**src/rtl/ordered_undithering_if.sv**
```systemverilog
// Stream bundle for ordered_undithering: 16-bit dithered input words in,
// 32-bit reconstructed grey words out, valid/ready on both sides.
interface ordered_undithering_if;
    logic        s_valid;
    logic        s_ready;
    logic [15:0] s_data;
    logic        s_sof;
    logic        s_eol;
    logic        m_valid;
    logic        m_ready;
    logic [31:0] m_data;

    modport slave (
        input  s_valid, s_data, s_sof, s_eol, m_ready,
        output s_ready, m_valid, m_data
    );

    modport master (
        output s_valid, s_data, s_sof, s_eol, m_ready,
        input  s_ready, m_valid, m_data
    );
endinterface

```
**src/rtl/ordered_undithering.sv**
```systemverilog
// Inverse of the 4-bit ordered-dither quantiser: per-lane threshold removal and clamp to 8 bits.
// Define UNDITHER_SATCOUNT_EN to add the saturating clamp counter output sat_count.
module ordered_undithering #(
    parameter string COLORMODE = "DES",
    parameter int    BIAS      = 10
) (
    input  logic        clk,
    input  logic        rst_n,
    input  logic        cfg_we,
    input  logic [6:0]  cfg_addr,
    input  logic [3:0]  cfg_wdata,
`ifdef UNDITHER_SATCOUNT_EN
    output logic [15:0] sat_count,
`endif
    ordered_undithering_if.slave bus
);

    localparam bit          IS_MONO = (COLORMODE == "MONO");
    localparam int unsigned XPER    = IS_MONO ? 1 : 3;
    localparam int unsigned YPER    = IS_MONO ? 4 : 6;
    localparam int unsigned DEPTH   = XPER * YPER * 4;
    localparam int unsigned IDXW    = $clog2(DEPTH);

    localparam logic [1:0]        XPER_L = 2'(XPER);
    localparam logic [2:0]        YPER_L = 3'(YPER);
    localparam logic signed [9:0] OFFSET = 10'(8 - BIAS);

    function automatic logic [IDXW-1:0] tbl_index(input logic [2:0] y,
                                                  input logic [1:0] x,
                                                  input logic [1:0] lane);
        return IDXW'((32'(y) * XPER + 32'(x)) * 4 + 32'(lane));
    endfunction

    logic [3:0] tbl [DEPTH];
    logic [1:0] x_cnt;
    logic [2:0] y_cnt;

    logic       accept;
    logic [1:0] x_use;
    logic [2:0] y_use;
    logic [1:0] x_next;
    logic [2:0] y_next;

    assign bus.s_ready = !bus.m_valid || bus.m_ready;
    assign accept      = bus.s_valid && bus.s_ready;

    // A start-of-frame beat is pinned to the pattern origin regardless of the counters.
    assign x_use  = bus.s_sof ? '0 : x_cnt;
    assign y_use  = bus.s_sof ? '0 : y_cnt;
    assign x_next = (x_use == XPER_L - 2'd1) ? '0 : x_use + 2'd1;
    assign y_next = (y_use == YPER_L - 3'd1) ? '0 : y_use + 3'd1;

    logic [2:0] cfg_y;
    logic [1:0] cfg_x;
    logic [1:0] cfg_lane;
    logic       cfg_ok;

    assign cfg_y    = cfg_addr[6:4];
    assign cfg_x    = cfg_addr[3:2];
    assign cfg_lane = cfg_addr[1:0];
    assign cfg_ok   = cfg_we && (cfg_y < YPER_L) && (cfg_x < XPER_L);

    logic [31:0]       pix_word;
    logic [2:0]        clamp_cnt;
    logic [3:0]        nib;
    logic [3:0]        ent;
    logic signed [9:0] diff;
    logic signed [9:0] p;
    logic [7:0]        lane_val;

    always_comb begin
        pix_word  = '0;
        clamp_cnt = '0;
        nib       = '0;
        ent       = '0;
        diff      = '0;
        p         = '0;
        lane_val  = '0;
        for (int unsigned i = 0; i < 4; i++) begin
            nib  = bus.s_data[15 - 4*i -: 4];
            ent  = tbl[tbl_index(y_use, x_use, 2'(i))];
            diff = {6'b0, nib} - {{6{ent[3]}}, ent};
            p    = (diff <<< 4) + OFFSET;
            // Sign bit marks underflow; bit 8 on a non-negative value marks >255.
            if (p[9]) begin
                lane_val  = '0;
                clamp_cnt = clamp_cnt + 3'd1;
            end else if (p[8]) begin
                lane_val  = '1;
                clamp_cnt = clamp_cnt + 3'd1;
            end else begin
                lane_val  = p[7:0];
            end
            pix_word[31 - 8*i -: 8] = lane_val;
        end
    end

    always_ff @(posedge clk or negedge rst_n) begin
        if (!rst_n) begin
            bus.m_valid <= 1'b0;
            bus.m_data  <= '0;
            x_cnt       <= '0;
            y_cnt       <= '0;
        end else begin
            if (accept) begin
                bus.m_valid <= 1'b1;
                bus.m_data  <= pix_word;
                x_cnt       <= bus.s_eol ? '0 : x_next;
                y_cnt       <= bus.s_eol ? y_next : y_use;
            end else if (bus.m_ready) begin
                bus.m_valid <= 1'b0;
            end
        end
    end

    // The datapath above reads the pre-edge table, so a same-cycle write only affects later beats.
    always_ff @(posedge clk or negedge rst_n) begin
        if (!rst_n) begin
            for (int unsigned i = 0; i < DEPTH; i++) begin
                tbl[i] <= '0;
            end
        end else if (cfg_ok) begin
            tbl[tbl_index(cfg_y, cfg_x, cfg_lane)] <= cfg_wdata;
        end
    end

`ifdef UNDITHER_SATCOUNT_EN
    logic [15:0] sat_base;
    logic [16:0] sat_sum;

    assign sat_base = bus.s_sof ? '0 : sat_count;
    assign sat_sum  = {1'b0, sat_base} + 17'(clamp_cnt);

    always_ff @(posedge clk or negedge rst_n) begin
        if (!rst_n) begin
            sat_count <= '0;
        end else if (accept) begin
            sat_count <= sat_sum[16] ? '1 : sat_sum[15:0];
        end
    end
`else
    logic unused_clamp;
    assign unused_clamp = ^clamp_cnt;
`endif

endmodule

```
**src/flat_wrapper.sv**
```systemverilog
// flat-port wrapper written by rule: the top's interface ports become plain ports
module ordered_undithering_flat 
#(
    parameter string COLORMODE = "   ",
    parameter int    BIAS      = 10
)
  (clk, rst_n, cfg_we, cfg_addr, cfg_wdata, bus_s_valid, bus_s_data, bus_s_sof, bus_s_eol, bus_m_ready, bus_s_ready, bus_m_valid, bus_m_data);
  ordered_undithering_if bus_i ();
  input  logic clk;
  input  logic rst_n;
  input  logic cfg_we;
  input  logic [6:0] cfg_addr;
  input  logic [3:0] cfg_wdata;
  input wire logic [$bits(bus_i.s_valid)-1:0] bus_s_valid;
  input wire logic [$bits(bus_i.s_data)-1:0] bus_s_data;
  input wire logic [$bits(bus_i.s_sof)-1:0] bus_s_sof;
  input wire logic [$bits(bus_i.s_eol)-1:0] bus_s_eol;
  input wire logic [$bits(bus_i.m_ready)-1:0] bus_m_ready;
  output wire logic [$bits(bus_i.s_ready)-1:0] bus_s_ready;
  output wire logic [$bits(bus_i.m_valid)-1:0] bus_m_valid;
  output wire logic [$bits(bus_i.m_data)-1:0] bus_m_data;
  assign bus_i.s_valid = bus_s_valid;
  assign bus_i.s_data = bus_s_data;
  assign bus_i.s_sof = bus_s_sof;
  assign bus_i.s_eol = bus_s_eol;
  assign bus_i.m_ready = bus_m_ready;
  assign bus_s_ready = bus_i.s_ready;
  assign bus_m_valid = bus_i.m_valid;
  assign bus_m_data = bus_i.m_data;
  ordered_undithering #(.COLORMODE(COLORMODE), .BIAS(BIAS)) u_core (.clk(clk), .rst_n(rst_n), .cfg_we(cfg_we), .cfg_addr(cfg_addr), .cfg_wdata(cfg_wdata), .bus(bus_i));
endmodule
```
**config.mk**
```make
export PLATFORM = asap7
export DESIGN_NAME = ordered_undithering_flat
export DESIGN_NICKNAME = d
export VERILOG_FILES = /design/src/rtl/ordered_undithering_if.sv /design/src/rtl/ordered_undithering.sv /design/src/flat_wrapper.sv
export SDC_FILE = /design/constraint.sdc
export NUM_CORES = 1
export LEC_CHECK = 0
export ABC_AREA = 1
export BUFFER_PORTS_ARGS = -buffer_cell BUFx2_ASAP7_75t_R
export CELL_PAD_IN_SITES_DETAIL_PLACEMENT = 1
export CELL_PAD_IN_SITES_GLOBAL_PLACEMENT = 2
export CORE_MARGIN = 1.5
export CORE_UTILIZATION = 43
export CORNER = TC
export DETAILED_ROUTE_END_ITERATION = 8
export GPL_ROUTABILITY_DRIVEN = 1
export PLACE_DENSITY_LB_ADDON = 0.1
export SKIP_CTS_REPAIR_TIMING = 1
export SLEW_MARGIN = 20
export SYNTH_ARGS = -nofsm -noshare
export SYNTH_HDL_FRONTEND = slang
export SYNTH_SLANG_ARGS = --single-unit
```
**constraint.sdc**
```tcl
# times in ps, capacitances in fF
create_clock -name clk -period 990 [get_ports clk]
set_clock_uncertainty 5 [all_clocks]
set_input_delay 99 -clock clk [delete_from_list [all_inputs] [get_ports clk]]
set_output_delay 99 -clock clk [all_outputs]
set_load 1 [all_outputs]
```
Yosys cells after proc, flatten, opt, wreduce, memory -nomap -nowiden
Cells that the tools add are included.
{"block": "word_totals", "output_inout_bits": 34, "elab_cells": 147, "regBits": 326, "in_bits": 34}
{"block": "classes", "n_lt_le_gt_ge": 8, "mul": 2, "reduce_logical": 7, "bitwise": 5, "n_eq_ne": 2, "mux": 31, "addsub": 16}
{"operator": "$bwmux W288", "count": 1}
{"operator": "$bmux W4 S7", "count": 4}
{"operator": "$mux W8", "count": 8}
{"operator": "$add A10 B2 Y10 const B", "count": 4}
{"operator": "$ge A8 B8 Y1 const B", "count": 5}
{"operator": "$not A7 Y8", "count": 5}
{"operator": "$mux W4", "count": 9}
{"operator": "$demux W4 S7", "count": 1}
{"operator": "$sub A5 B4 Y6", "count": 4}
{"operator": "$add A7 B2 Y7 const B", "count": 2}
{"operator": "$add A5 B2 Y5", "count": 2}
{"operator": "$mul A3 B2 Y5 const B", "count": 2}
{"operator": "$mux W3", "count": 3}
{"operator": "$lt A8 B1 Y1 const B", "count": 1}
{"operator": "$add A7 B1 Y7 const B", "count": 1}
{"operator": "$add A7 B2 Y7", "count": 1}
{"operator": "$mux W2", "count": 3}
{"operator": "$logic_and A1 B1 Y1", "count": 4}
{"operator": "$add A3 B1 Y3 const B", "count": 1}
{"operator": "$eq A3 B3 Y1 const B", "count": 1}
{"operator": "$lt A3 B3 Y1 const B", "count": 1}
{"operator": "$add A2 B1 Y2 const B", "count": 1}
{"operator": "$eq A2 B2 Y1 const B", "count": 1}
{"operator": "$lt A2 B2 Y1 const B", "count": 1}
{"operator": "4 further kinds", "count": 5}

Depth between registers and ports, before layout
Gate-level depths: netlist of the first run.
{"block": "depth", "depth_word": 12, "ltp_mapped": 30, "depth_no_buf": 28}

Least setup slack after synthesis of the first run
Ideal clock, no wire load.
{"block": "synth_path", "path_type": "input port to flip-flop", "startpoint": "input bus_s_sof", "endpoint": "register, netlist name u_core.bus.m_data[23]", "path_buffers": 4, "t_required_ps": 957.5, "stages": 27, "t_arrival_ps": 767.0, "setup_slack_ps": 190.5, "path_cell_list": "BUFx6f NOR2x2 NAND2x1 NAND3x1 AOI21x1 INVx2 FAx1 INVx1 BUFx2 BUFx2 BUFx2 AO21x1 NAND3x1 AOI21x1 OAI21x1 INVx1 NOR2x1 NAND3x1 NOR3x1 INVx1 FAx1 INVx1 AND3x1 INVx1 NOR2x1 AOI21x1 OAI21x1"}
{"block": "synth_between", "elab_chain_len": 12}
{"element": "start, declared", "line": "flat_wrapper.sv:16", "source": "input wire logic [$bits(bus_i.s_sof)-1:0] bus_s_sof;"}
{"element": "$mux W3", "line": "ordered_undithering.sv:49", "source": "assign y_use = bus.s_sof ? '0 : y_cnt;"}
{"element": "$mul A3 B2 Y5", "line": "ordered_undithering.sv:31", "source": "return IDXW'((32'(y) * XPER + 32'(x)) * 4 + 32'(lane));"}
{"element": "$add A5 B2 Y5 (*)", "line": "ordered_undithering.sv:31"}
{"element": "$add A7 B1 Y7 (*)", "line": "ordered_undithering.sv:31"}
{"element": "$not A7 Y8 (not written as such) (*)", "line": "ordered_undithering.sv:81", "source": "ent = tbl[tbl_index(y_use, x_use, 2'(i))];"}
{"element": "$bmux W4 S7 (*)", "line": "ordered_undithering.sv:81"}
{"element": "$mux W4 (not written as such) (*) (2 in a row)", "line": "ordered_undithering.sv:81"}
{"element": "$sub A5 B4 Y6 (*)", "line": "ordered_undithering.sv:82", "source": "diff = {6'b0, nib} - {{6{ent[3]}}, ent};"}
{"element": "$add A10 B2 Y10 (*)", "line": "ordered_undithering.sv:83", "source": "p = (diff <<< 4) + OFFSET;"}
{"element": "$mux W8", "line": "ordered_undithering.sv:88", "source": "end else if (p[8]) begin"}
{"element": "$mux W8 (*)", "line": "ordered_undithering.sv:85", "source": "if (p[9]) begin"}
Every way passes the cells marked *; elsewhere a longest branch is shown, timed or not. The select of a mux whose other input is x is not followed.
A chain may end at the register's enable or synchronous reset.

Worst setup path in the final report of the first run
{"block": "layout_path", "startpoint": "register u_core.y_cnt[1]", "endpoint": "register, netlist name u_core.bus.m_data[15]"}
{"block": "layout_between", "elab_chain_len": 12}
{"element": "start, declared", "line": "ordered_undithering.sv:36", "source": "logic [2:0] y_cnt;"}
{"element": "start signal, assigned", "line": "ordered_undithering.sv:109", "source": "y_cnt <= bus.s_eol ? y_next : y_use;"}
{"element": "$mux W3 (*)", "line": "ordered_undithering.sv:49"}
{"element": "$mul A3 B2 Y5 (*)", "line": "ordered_undithering.sv:31"}
{"element": "$add A5 B2 Y5 (*)", "line": "ordered_undithering.sv:31"}
{"element": "$add A7 B2 Y7 (*)", "line": "ordered_undithering.sv:31"}
{"element": "$not A7 Y8 (not written as such) (*)", "line": "ordered_undithering.sv:81"}
{"element": "$bmux W4 S7 (*)", "line": "ordered_undithering.sv:81"}
{"element": "$mux W4 (not written as such) (*) (2 in a row)", "line": "ordered_undithering.sv:81"}
{"element": "$sub A5 B4 Y6 (*)", "line": "ordered_undithering.sv:82"}
{"element": "$add A10 B2 Y10 (*)", "line": "ordered_undithering.sv:83"}
{"element": "$mux W8", "line": "ordered_undithering.sv:88"}
{"element": "$mux W8 (*)", "line": "ordered_undithering.sv:85"}
Marks and branches as above.

==> results of run 1 <==
==> critical path, delay by kind of cell, from the launching register on <==
family	cells	cell delay [ps]
adder cells (fa/ha/maj)	2	97
flip-flops	1	99
AND/OR/NAND/NOR	8	223
buffers and inverters	8	229
AO/OA/AOI/OAI	9	177
==> power by group <==
group | total, mW | switching, mW | internal, mW | leakage [nW]
logic | 0.646 | 0.365 | 0.282 | 149
registers | 0.520 | 0.0552 | 0.465 | 62.3
clock network | 0.308 | 0.140 | 0.168 | 12.5
total | 1.47 | 0.560 | 0.914 | 224
==> synth_stat cells, types with 15 or more instances <==
cell	instances	area (µm²)
BUFx2	94	6.85
INVx1	206	9.01
OAI21x1	140	16.3
NOR2x1	354	31.0
AND2x2	32	2.80
AO21x1	351	30.7
BUFx3	15	1.31
AND3x1	15	1.31
NAND2x1	238	20.8
OA21x2	184	18.8
DFFASRHQNx1	318	121
AOI21x1	86	10.0
NAND3x1	15	2.41
==> cell usage in the layout (no fill, tap or decap), drive strengths merged, types with 2 or more instances in the layout <==
cell type / n
OA21: 184
DFFASRHQN: 318
NAND2: 241
FA: 7
AOI21: 86
NOR2: 358
INV: 215
AND3: 15
NAND3: 15
AO21: 351
NOR3: 5
AOI211: 4
OR2: 3
TIEHI: 318
OAI21: 140
AOI22: 2
XNOR2: 7
OR3: 11
AO221: 5
XOR2: 11
AND2: 32
BUF: 126
==> metal layers <==
metal  up-vias  part of all wire (%)  GRT usage (%)
M1        7218                     -              -
M2       11800                    43           26.6
M3         840                    48           20.4
M4          47                   7.6           1.97
M5           0                   1.0          0.973
M6           0                     0              0
M7           -                     0              0
==> cell type report <==
type                            count  area (µm²)  share of cell area [%]
Clock buffer                       30        7.89                    2.53
Multi-Input combinational cell   1482         144                    46.2
Tap cell                          236        6.88                    2.21
Clock inverter                      4       0.321                   0.103
Timing Repair Buffer               96        8.63                    2.77
Inverter                          211        9.33                    3.00
Sequential cell                   318         121                    38.7
Tie cell                          318        13.9                    4.47
==> state kept, by name, indices dropped and copies added (netlist names) <==
register and cells:
u_core.bus.m_data 24, u_core.tbl 288, u_core.x_cnt 2, u_core.y_cnt 3
u_core.bus.m_valid 1
==> kinds of logic (layout without fill, tap and decap cells) <==
group	Yosys count	after routing	synth area share, %
AO/OA/AOI/OAI	775	775	27.7
flip-flops	318	318	42.7
XOR/XNOR	18	18	1.02
AND/OR/NAND/NOR	682	682	21.8
other	1	318	0.0155
buffers and inverters	323	341	6.33
adder cells (fa/ha/maj)	7	7	0.506
==> path summary, 6_finish.rpt <==
path / from / end / slack, ps / depth (start not counted)
max in group asynchronous: rst_n / u_core.tbl[169] / 709 / 3
hold reg to reg: u_core.bus.m_data[20] / u_core.bus.m_data[20] / 63 / 2
hold / removal: rst_n / u_core.x_cnt[1] / 6 / 1
setup reg to reg: u_core.y_cnt[1] / u_core.bus.m_data[15] / 107 / 27
setup / recovery: u_core.y_cnt[1] / u_core.bus.m_data[15] / 107 / 27
min in group clk: bus_m_ready / u_core.bus.m_valid / 28 / 3
==> metrics by stage <==
step                instance area [µm²]  utilization, %  setup WS, ps  instances
CTS                                 311            47.9           115       2694
global route                        312            48.0          68.4       2695
floorplan                           296               -           190       2441
finish                              312            48.0           107       2695
global placement                    303            46.6           109       2660
detailed placement                  303            46.6          86.2       2660
==> summary.txt, run 1 <==
Outcome
  • Outcome: complete, no violations

Floorplanning
  • Die Wd: 28.6 µm
  • Die Area: about 800 µm²
  • # rows: 94
  • Top Ports: slightly below 70
  • Core Area: 650 µm²
  • Initial core utilization: 43.5%
  • Die Y: ~29 µm

Power and ir drop
  • Leak: 224 nW
  • Power density cells: between 4000 and 5000 nW/µm²
  • Total Power: 1.47 mW
  • Max VDD drop: 1.90 mV

Layout
  • Share of cells above drive strength 1: 15.5%
  • # diodes: 0
  • Fillers: roughly 4400
  • Area Growth Syn to Fin: 10.3%
  • Nets@finish: roughly 2500

Yosys
  • Sequential fraction of the synthesis area: a little over two fifths
  • Synth cell types: 34
  • Syn Inst Count: ~2100
  • Synth Cell Area: 282 µm²
  • Yosys warning total: 1
  • Dominant synthesized flop cell: DFFASRHQNx1
  • Asr flop ratio synth: 100%
  • Syn Area/Cell: 0.133 µm²
  • Post-synthesis register bit count: 318

STA
  • Unrepaired setup endpoints after global routing: false
  • Slew @ Worst Pin: 240 ps
  • Crit share post-route: 89.2%
  • Highest clock rate: 1130 MHz
  • Fin Setup TNS: 0 ps
  • Hold WS: 6.48 ps
  • Final hold violations: 0
  • Max Transition Viols Final: 0
  • Post-layout min period: 883 ps
  • # setup viols final: 0
  • Slew margin rel.: 25.1%

Routing
  • DR vias: about 20000
  • M2 WL: 3060 µm
  • Drt total wl: 7060 µm
  • Residual DRC: 0
  • Routed WL per cell: approximately 2.6 µm
  • DR WL M4: 540 µm
  • M3 routed WL: ~3400 µm
  • Initial drt markers: 427
  • First-pass DRT Iterations: 4
  • DRT antenna net count: 0
  • Via/cell ratio: 7.39

Clock network
  • CTS Buffer Depth: 3
  • Clock transition at path regs: 16 ps
  • Clk sink count: 318
  • H-tree levels: 1
  • CTS tree: built
  • Root Driver: BUFx8
  • Clock latency on the worst-skew pair: about 94 ps
  • Cts bufs inserted: 20

Global routing
  • Vias in the first global route: about 18000
  • Total Routing Usage GR: 10.2%
  • First-pass GRT wire length: roughly 11000 µm
  • Largest net degree at the start of global routing: 113
  • Total congestion overflow: 0

Setup path
  • Crit end category: flip-flop
  • Worst-path maximum fanout: 39
  • CP Launch Type: flip-flop
  • Setup CP Type: flip-flop to flip-flop
  • Largest stage delay on the critical path: 99 ps
  • Crit path max-delay cell type: DFFASRHQNx1
  • CP Data Arrival Time: roughly 950 ps
  • Worst Path Required: 1054 ps

Place
  • GPL Wtd Cong: around 0.58
  • Detailed placement HPWL: 4730 µm
  • # port buffers: 67

Run
  • Number of max-cap violations: 0

Min path
  • HP Class: input pin to asynchronous set/reset pin
Power figures use the tool's default switching activity.
==> run 2, diff against run 1 <==
--- a/config.mk
+++ b/config.mk
@@ -9,11 +9,11 @@
 export BUFFER_PORTS_ARGS = -buffer_cell BUFx2_ASAP7_75t_R
 export CELL_PAD_IN_SITES_DETAIL_PLACEMENT = 1
 export CELL_PAD_IN_SITES_GLOBAL_PLACEMENT = 2
-export CORE_MARGIN = 1.5
 export CORE_UTILIZATION = 43
 export CORNER = TC
 export DETAILED_ROUTE_END_ITERATION = 8
 export GPL_ROUTABILITY_DRIVEN = 1
+export MAX_ROUTING_LAYER = M5
 export PLACE_DENSITY_LB_ADDON = 0.1
 export SKIP_CTS_REPAIR_TIMING = 1
 export SLEW_MARGIN = 20
==> summary.txt, run 2 (synthesis gave the netlist of run 1 again) <==
Global routing
  • Total Routing Usage GR: 14.3%
  • First-pass GRT wire length: 10700 µm
  • GRT M3 Usage: 23.2%
  • Vias in the first global route: 18400
  • M2 Usage GRT: around 28%
  • Global route hottest layer: M2
  • Total congestion overflow: 0
  • M4 Track Usage GR: 1.36%
  • Largest net degree at the start of global routing: about 120

STA
  • Fin Setup TNS: 0 ps
  • Crit share post-route: 91.2%
  • Highest clock rate: 1110 MHz
  • Slew margin rel.: 29.8%
  • Final hold violations: 0
  • Slew @ Worst Pin: 225 ps
  • Unrepaired setup endpoints after global routing: false
  • Post-layout min period: 903 ps
  • # setup viols final: 0
  • Max Transition Viols Final: 0

Run
  • Number of max-cap violations: 0

Power and ir drop
  • Sw Ratio: 37.8%
  • Int Power: between 0.9 and 1 mW
  • Max VDD drop: 1.51 mV
  • Clk pwr share: 21.2%
  • Leak: 223 nW
  • NetSw: 0.559 mW
  • Seq pwr share: 35.2%
  • Power density cells: 4750 nW/µm²
  • Gate power share: 43.7%

Layout
  • Fillers: 4381
  • Most frequent cells in the layout: 354 x NOR2x1, 351 x AO21x1, 318 x DFFASRHQNx1, 318 x TIEHIx1, 238 x NAND2x1
  • Multi-input logic area: roughly 140 µm²
  • Most flop-heavy register: u_core.tbl
  • Area Growth Syn to Fin: 10.2%
  • Final instance area: 311 µm²
  • Share of cells above drive strength 1: 15.4%
  • Register area: 121 µm²
  • Nets@finish: ~2500
  • Largest regs: u_core.tbl: 288 flops, u_core.bus.m_data: 24 flops, u_core.y_cnt: 3 flops
  • # diodes: 0
  • Commonest non-fill, non-tap cell in the layout: NOR2x1
  • Largest register FFs: 288

Clock network
  • Clock latency on the worst-skew pair: 94 ps
  • Clk sink count: around 320
  • H-tree levels: 1
  • CTS tree: built
  • Clock transition at path regs: 18 ps
  • CTS Buffer Depth: 3
  • Root Driver: BUFx8
  • Cts bufs inserted: 20

Routing
  • Via/cell ratio: 7.34
  • Initial drt markers: approximately 420
  • M2 WL: 2940 µm
  • Drt total wl: 7000 µm
  • M3 routed WL: 3520 µm
  • DR vias: 19700
  • First-pass DRT Iterations: 4
  • DRT antenna net count: 0
  • Residual DRC: 0
  • Routed WL per cell: 2.60 µm
  • DR WL M4: 481 µm

Setup path
  • R2R depth: 27
  • R2r setup slk: just under 90 ps
  • Worst Path Required: 1051 ps
  • Crit path max-delay cell type: DFFASRHQNx1
  • Crit end category: flip-flop
  • FF-to-FF End: u_core.bus.m_data[15]
  • Reg2reg start: u_core.y_cnt[1]
  • Cell family with most CP delay: simple AND/OR/NAND/NOR gates
  • Largest stage delay on the critical path: roughly 97 ps
  • CP Launch Type: flip-flop
  • Setup CP Type: flip-flop to flip-flop
  • Buffer and inverter count on the worst path: 8
  • Worst-path maximum fanout: 39
  • CP Data Arrival Time: 963 ps

Place
  • GPL Wtd Cong: slightly above 0.6
  • Detailed placement HPWL: 4590 µm
  • # port buffers: 67
  • Area after DPL: roughly 300 µm²

Floorplanning
  • Die Y: 27.6 µm
  • Die Area: roughly 760 µm²
  • Initial core utilization: 43.5%
  • Die Wd: 27.6 µm
  • Top Ports: 68
  • Core Area: around 650 µm²
  • # rows: 94

Outcome
  • Outcome: complete, no violations

Min path
  • HP Class: input pin to asynchronous set/reset pin
==> run 2: final cells by class <==
cell class,instances,area share (%)
clock inverters,3,0.0703
multi-input cells,1482,46.3
well taps,236,2.21
repair buffers,91,2.60
inverters,211,3.00
clock buffers,33,2.66
tie cells,318,4.47
flip-flops and latches,318,38.7
==> run 2: worst max path at each step <==
stage               startpoint                    end  slack, ps  cells past startpoint
4_1_cts        u_core.y_cnt[1]  u_core.bus.m_data[15]         92                     27
3_5_place_dp         bus_s_sof  u_core.bus.m_data[15]         67                     28
2_1_floorplan        bus_s_sof  u_core.bus.m_data[23]        190                     27
3_3_place_gp         bus_s_sof  u_core.bus.m_data[15]         79                     28
6_report       u_core.y_cnt[1]  u_core.bus.m_data[15]         87                     27
5_1_grt        u_core.y_cnt[1]  u_core.bus.m_data[15]         48                     27
==> run 2: metrics by stage <==
stage	utilization [%]	cells	worst slack [ps]	hold WS (ps)	total power, mW
floorplan	-	2441	190	61.7	1.07
CTS	47.8	2691	91.9	13.2	1.49
finish	47.9	2692	87.4	2.37	1.48
global route	47.9	2692	47.8	0.208	1.53
global placement	46.5	2655	78.9	63.7	1.16
detailed placement	46.5	2655	66.5	64.2	1.17
==> run 2: power groups by stage <==
stage | sequential [mW] | clock, mW | combinational, mW
CTS | 0.521 | 0.318 | 0.647
global route | 0.524 | 0.329 | 0.682
detailed placement | 0.529 | 0 | 0.645
floorplan | 0.520 | 0 | 0.554
global placement | 0.527 | 0 | 0.637
finish | 0.520 | 0.313 | 0.646
==> run 2: routing by layer <==
metal,vias up,share of wire (%)
M7,-,0
M6,0,0
M5,0,0.87
M4,40,6.9
M3,846,50
M2,11700,42
M1,7211,-
